**src/rtl/mac_dot_engine_if.sv**
```systemverilog
// Operand/result stream bundle for mac_dot_engine: run control, operand handshake, result handshake.
interface mac_dot_engine_if #(
    parameter int unsigned BITS     = 24,
    parameter int unsigned ACC_BITS = 2 * BITS + 8,
    parameter int unsigned LEN_BITS = 8
);
    logic                start;
    logic [LEN_BITS-1:0] len;
    logic                signed_mode;
    logic                in_valid;
    logic                in_ready;
    logic [BITS-1:0]     element_i;
    logic [BITS-1:0]     element_j;
    logic                out_valid;
    logic                out_ready;
    logic [ACC_BITS-1:0] result;
    logic                overflow;
    logic                busy;

    modport master (
        output start, len, signed_mode, in_valid, element_i, element_j, out_ready,
        input  in_ready, out_valid, result, overflow, busy
    );

    modport slave (
        input  start, len, signed_mode, in_valid, element_i, element_j, out_ready,
        output in_ready, out_valid, result, overflow, busy
    );
endinterface

```
**src/rtl/mac_dot_engine.sv**
```systemverilog
// Streaming dot-product engine: operand register -> multiply -> accumulate, fixed 3-cycle drain.
// Result and overflow hold after the output handshake until the next start.
module mac_dot_engine #(
    parameter int unsigned BITS     = 24,
    parameter int unsigned ACC_BITS = 2 * BITS + 8,
    parameter int unsigned LEN_BITS = 8,
    parameter bit          SATURATE = 1'b1
) (
    input logic             clk,
    input logic             reset,
    mac_dot_engine_if.slave bus
);
    localparam int unsigned PW = 2 * BITS;

    if (ACC_BITS < PW) begin : g_acc_bits_check
        $error("mac_dot_engine: ACC_BITS must be >= 2*BITS");
    end

    typedef enum logic [1:0] {StIdle, StRun, StDrain, StDone} state_e;

    state_e              state_q, state_d;
    logic [LEN_BITS-1:0] rem_q, rem_d;
    logic                smode_q, smode_d;
    logic [BITS-1:0]     op_a_q, op_b_q;
    logic                op_v_q;
    logic [PW-1:0]       prod_q;
    logic                prod_v_q;
    logic [ACC_BITS-1:0] acc_q, acc_next;
    logic                ovf_q;

    logic                accept, clear, in_ready;
    logic signed [BITS:0] a_ext, b_ext;
    logic [ACC_BITS:0]   prod_ext, acc_ext, sum;
    logic                sum_ovf;

    always_comb begin
        state_d  = state_q;
        rem_d    = rem_q;
        smode_d  = smode_q;
        clear    = 1'b0;
        in_ready = 1'b0;
        unique case (state_q)
            StIdle: begin
                if (bus.start) begin
                    smode_d = bus.signed_mode;
                    clear   = 1'b1;
                    if (bus.len != '0) begin
                        rem_d   = bus.len;
                        state_d = StRun;
                    end else begin
                        state_d = StDone;
                    end
                end
            end
            StRun: begin
                in_ready = 1'b1;
                if (bus.in_valid) begin
                    rem_d = rem_q - 1'b1;
                    if (rem_q == LEN_BITS'(1)) state_d = StDrain;
                end
            end
            StDrain: begin
                if (!op_v_q && !prod_v_q) state_d = StDone;
            end
            StDone: begin
                if (bus.out_ready) state_d = StIdle;
            end
            default: state_d = StIdle;
        endcase
    end

    assign accept = bus.in_valid && in_ready;

    // One extra bit on each operand lets a single signed multiplier serve both modes.
    always_comb begin
        a_ext = $signed({smode_q & op_a_q[BITS-1], op_a_q});
        b_ext = $signed({smode_q & op_b_q[BITS-1], op_b_q});
    end

    always_comb begin
        prod_ext = {{(ACC_BITS + 1 - PW){smode_q & prod_q[PW-1]}}, prod_q};
        acc_ext  = {smode_q & acc_q[ACC_BITS-1], acc_q};
        sum      = acc_ext + prod_ext;
        sum_ovf  = smode_q ? (sum[ACC_BITS] != sum[ACC_BITS-1]) : sum[ACC_BITS];
        acc_next = sum[ACC_BITS-1:0];
        if (sum_ovf && SATURATE) begin
            if (!smode_q) begin
                acc_next = '1;
            end else if (sum[ACC_BITS]) begin
                acc_next = {1'b1, {(ACC_BITS - 1){1'b0}}};
            end else begin
                acc_next = {1'b0, {(ACC_BITS - 1){1'b1}}};
            end
        end
    end

    always_ff @(posedge clk or posedge reset) begin
        if (reset) begin
            state_q  <= StIdle;
            rem_q    <= '0;
            smode_q  <= 1'b0;
            op_a_q   <= '0;
            op_b_q   <= '0;
            op_v_q   <= 1'b0;
            prod_q   <= '0;
            prod_v_q <= 1'b0;
            acc_q    <= '0;
            ovf_q    <= 1'b0;
        end else begin
            state_q  <= state_d;
            rem_q    <= rem_d;
            smode_q  <= smode_d;
            op_v_q   <= accept;
            prod_v_q <= op_v_q;
            if (accept) begin
                op_a_q <= bus.element_i;
                op_b_q <= bus.element_j;
            end
            if (op_v_q) prod_q <= PW'(a_ext * b_ext);
            if (clear) begin
                acc_q <= '0;
                ovf_q <= 1'b0;
            end else if (prod_v_q) begin
                acc_q <= acc_next;
                if (sum_ovf) ovf_q <= 1'b1;
            end
        end
    end

    assign bus.in_ready  = in_ready;
    assign bus.out_valid = (state_q == StDone);
    assign bus.result    = acc_q;
    assign bus.overflow  = ovf_q;
    assign bus.busy      = (state_q != StIdle);
endmodule

```
**src/flat_wrapper.sv**
```systemverilog
// flat-port wrapper written by rule: the top's interface ports become plain ports
module mac_dot_engine_flat 
#(
    parameter int unsigned BITS     = 24,
    parameter int unsigned ACC_BITS = 2 * BITS + 8,
    parameter int unsigned LEN_BITS = 8,
    parameter bit          SATURATE = 1'b1
)
  (clk, reset, bus_start, bus_len, bus_signed_mode, bus_in_valid, bus_element_i, bus_element_j, bus_out_ready, bus_in_ready, bus_out_valid, bus_result, bus_overflow, bus_busy);
  mac_dot_engine_if #(.BITS(BITS), .ACC_BITS(ACC_BITS), .LEN_BITS(LEN_BITS)) bus_i ();
  input logic clk;
  input logic reset;
  input wire logic [$bits(bus_i.start)-1:0] bus_start;
  input wire logic [$bits(bus_i.len)-1:0] bus_len;
  input wire logic [$bits(bus_i.signed_mode)-1:0] bus_signed_mode;
  input wire logic [$bits(bus_i.in_valid)-1:0] bus_in_valid;
  input wire logic [$bits(bus_i.element_i)-1:0] bus_element_i;
  input wire logic [$bits(bus_i.element_j)-1:0] bus_element_j;
  input wire logic [$bits(bus_i.out_ready)-1:0] bus_out_ready;
  output wire logic [$bits(bus_i.in_ready)-1:0] bus_in_ready;
  output wire logic [$bits(bus_i.out_valid)-1:0] bus_out_valid;
  output wire logic [$bits(bus_i.result)-1:0] bus_result;
  output wire logic [$bits(bus_i.overflow)-1:0] bus_overflow;
  output wire logic [$bits(bus_i.busy)-1:0] bus_busy;
  assign bus_i.start = bus_start;
  assign bus_i.len = bus_len;
  assign bus_i.signed_mode = bus_signed_mode;
  assign bus_i.in_valid = bus_in_valid;
  assign bus_i.element_i = bus_element_i;
  assign bus_i.element_j = bus_element_j;
  assign bus_i.out_ready = bus_out_ready;
  assign bus_in_ready = bus_i.in_ready;
  assign bus_out_valid = bus_i.out_valid;
  assign bus_result = bus_i.result;
  assign bus_overflow = bus_i.overflow;
  assign bus_busy = bus_i.busy;
  mac_dot_engine #(.BITS(BITS), .ACC_BITS(ACC_BITS), .LEN_BITS(LEN_BITS), .SATURATE(SATURATE)) u_core (.clk(clk), .reset(reset), .bus(bus_i));
endmodule
```
**config.mk**
```make
export PLATFORM = ihp-sg13g2
export DESIGN_NAME = mac_dot_engine_flat
export DESIGN_NICKNAME = d
export VERILOG_FILES = /design/src/rtl/mac_dot_engine_if.sv /design/src/rtl/mac_dot_engine.sv /design/src/flat_wrapper.sv
export SDC_FILE = /design/constraint.sdc
export NUM_CORES = 2
export LEC_CHECK = 0
export BUFFER_PORTS_ARGS = -buffer_cell sg13g2_buf_2
export CORE_MARGIN = 20
export CORE_UTILIZATION = 25
export CTS_BUF_LIST = sg13g2_buf_8
export DETAILED_ROUTE_END_ITERATION = 16
export HOLD_SLACK_MARGIN = 0.15
export SETUP_SLACK_MARGIN = 0.2
export SLEW_MARGIN = 25
export SYNTH_ARGS = -nofsm -noshare
export SYNTH_HDL_FRONTEND = slang
export SYNTH_SLANG_ARGS = --single-unit
```
**constraint.sdc**
```tcl
create_clock -name clk -period 6.1 [get_ports clk]
set_input_delay 0.61 -clock clk [delete_from_list [all_inputs] [get_ports clk]]
set_output_delay 0.61 -clock clk [all_outputs]
set_load 0.05 [all_outputs]
```
==> out/metrics.cfg <==
[sta]
slew_headroom=0.830
max_freq_mhz=158
min_period_over_period=1.04
min_period_ns=6.32
report.final.slew_viol_count=0
drv_fanout=1
setup_viol=2
hold_ws_ns=0.298
finalHoldViolations=0
setup_ws_ns=-0.224
tightest_slew_ns=0.426
rsz0062_at_grt=true
fin_skew_ns=0.0177

[routing]
drc_errors=0
post_drt_wl_per_cell_um=25.0
metal2Wirelength_um=85000
num_vias=42800
detailedRoute.firstIterationViolations=2349
dr_wl_metal3_um=79200
vias_per_cell=6.20
drt_first_pass_iters=5
metal4_wirelength_um=8210
highest_layer=Metal5
drt_wl_total_um=173000
antenna_left=0

[critical_path]
start_kind=register
crit_type=register to register
r2r_start=u_core.prod_q[0]
worst-endpoint-arrival_ns=6.54
crit_top_cell=buf_1
cp_slowest_stage_delay_ns=0.25
worstPathMaxFanout=5
cp_slowest_cell=a221oi_1
worst-r2r-cell-count=67
r2r_slack_ns=-0.22
reg2reg_to=u_core.bus.result[27]
crit_required_ns=6.32
cp-end-kind=register

[logic_synthesis]
yosysWarnings=1
synth_cell_type_count=37
synth_area_leader_cell=xnor2_1
synth.avg_cell_area_um2=11.1
yosysTopAreaCellShare=0.208
synthFlopType=dfrbpq_1
syn-cell-area_um2=72100
synthTopCellsByArea=xnor2_1, dfrbpq_1, nand2_1
syn_nets=6587
yosysSeqAreaShare=0.113
yosys_register_bits=166
synth_cells=6525

[floorplan]
die_y_um=577
ios=122
die_w_um=577
dieArea_um2=333000
rows=141
core_area_um2=286000
n_tap_cell=0
floorplan.initialDensity=0.252

[grt]
grt_max_degree=17
grt_pass1_wl_um=259000
grt_overflow_total=0
grt_pass1_vias=39900
track_usage=0.0631
antenna_found_initial=8

[placed_design]
io_buffers=121
dpl.hpwl_um=144000
placed_area_um2=71500
gp_congestion=0.506

[cells_and_area]
fin_nets=6973
drive_gt1_frac=0.0726
final_area_um2=76100
post-route-util=0.266
fillers=20200
area_delta_synth_final_pct=5.57
antenna_cells=0

[cts]
tritoncts=done
clkLatencyLatePin_ns=0.35
cts_sinks=166
clk_pin_slew_worst_paths_ns=0.03
cts-buffers-inserted=49
cts_max_path_buffers=3
hold_buffers=0
htreeDepth=5
clockRootBuffer=buf_8

[min_path]
holdPathStages=2
min_path_type=register to register
holdCritStartpoint=u_core.rem_q[6]
min_to=u_core.rem_q[6]

[outcome]
violations=fanout limit, setup timing
outcome=finished with violations

[job]
drv_cap=0

==> routing by layer <==
metal	up-vias	global-route usage
Metal1	22200	-
Metal2	19300	0.145
Metal3	1309	0.109
Metal4	22	0.00143
Metal5	-	0
==> state kept, by name, summed over array words and instances (netlist names) <==
name,flops
u_core.prod_v_q,1
u_core.op_v_q,1
u_core.smode_q,1
u_core.state_q,2
u_core.rem_q,8
u_core.bus.overflow,1
u_core.bus.result,56
u_core.op_b_q,24
u_core.prod_q,48
u_core.op_a_q,24
==> worst max-delay path, delay by kind of cell (launching register included) <==
family,cells,cell delay [ns]
compound gates,19,2.40
xor+xnor,1,0.13
buf+inv,39,2.75
simple gates,8,0.71
flops,1,0.19
==> cell usage after synthesis, types with 143 or more instances <==
library cell,number
a21o_1,143
a21oi_1,417
and2_1,197
buf_1,434
dfrbpq_1,166
inv_1,184
nand2_1,1117
nor2_1,526
o21ai_1,653
or2_1,151
xnor2_1,1033
xor2_1,309
==> kinds of logic (layout without fill, tap and decap cells) <==
| family | after synthesis | count (layout) | share of synthesized area |
|---|---|---|---|
| buf+inv | 829 | 1219 | 0.0940 |
| compound gates | 1434 | 1434 | 0.198 |
| flops | 166 | 166 | 0.113 |
| xor+xnor | 1342 | 1342 | 0.270 |
| mux | 92 | 92 | 0.0231 |
| simple gates | 2662 | 2662 | 0.302 |
==> layout by cell type (no fill, tap or decap), types with 100 or more instances in the layout <==
master / Yosys / routed
a21o_1: 143 / 143
a21oi_1: 417 / 384
xor2_1: 309 / 309
buf_1: 434 / 660
nand3_1: 122 / 122
and2_1: 197 / 195
o21ai_1: 653 / 653
inv_1: 184 / 188
dfrbpq_1: 166 / 133
nor2_1: 526 / 514
nand2_1: 1117 / 1099
nor2b_1: 108 / 105
a22oi_1: 129 / 129
nand4_1: 100 / 100
or2_1: 151 / 151
xnor2_1: 1033 / 1033
nand2b_1: 132 / 130
buf_2: 123 / 270
==> layout make-up <==
cell class	count	area, µm²	share of cell area
clock buffer	49	1160	0.0152
clock inverter	6	32.7	0.000429
inverter	184	1010	0.0132
multi-input combinational	5530	57600	0.757
sequential	166	8190	0.108
timing repair buffer	980	8130	0.107
==> through the flow <==
stage,setup TNS [ns],setup WS (ns),std cells
after detailed placement,-9.73,-0.302,6524
after CTS,0,0.203,6635
after global routing,-1.10,-0.559,6915
after global placement,-2.18,-0.180,6524
after floorplan,0,1.00,6525
final,-0.309,-0.224,6915
==> repair_timing <==
action / CTS / global route
setup endpoints to repair: 60 / 62
gates resized for setup: 8 / 224
endpoints found under the hold margin: 0 / 0
setup buffers: 56 / 280
pin swaps: 15 / 244
==> worst max-delay path by stage <==
stage                                  endpoint                  from  cells past startpoint
after global routing      u_core.bus.result[27]  u_core.bus.result[0]                     67
final                     u_core.bus.result[27]      u_core.prod_q[0]                     67
after global placement        u_core.prod_q[46]      u_core.op_b_q[1]                     37
after CTS                     u_core.prod_q[47]      u_core.op_b_q[1]                     40
after detailed placement  u_core.bus.result[32]  u_core.bus.result[0]                     35
after floorplan               u_core.prod_q[46]      u_core.op_b_q[1]                     43
Power is left out: the tool's default activity adds up to more than one toggle a clock period on the data nets, which glitch-free logic cannot reach.
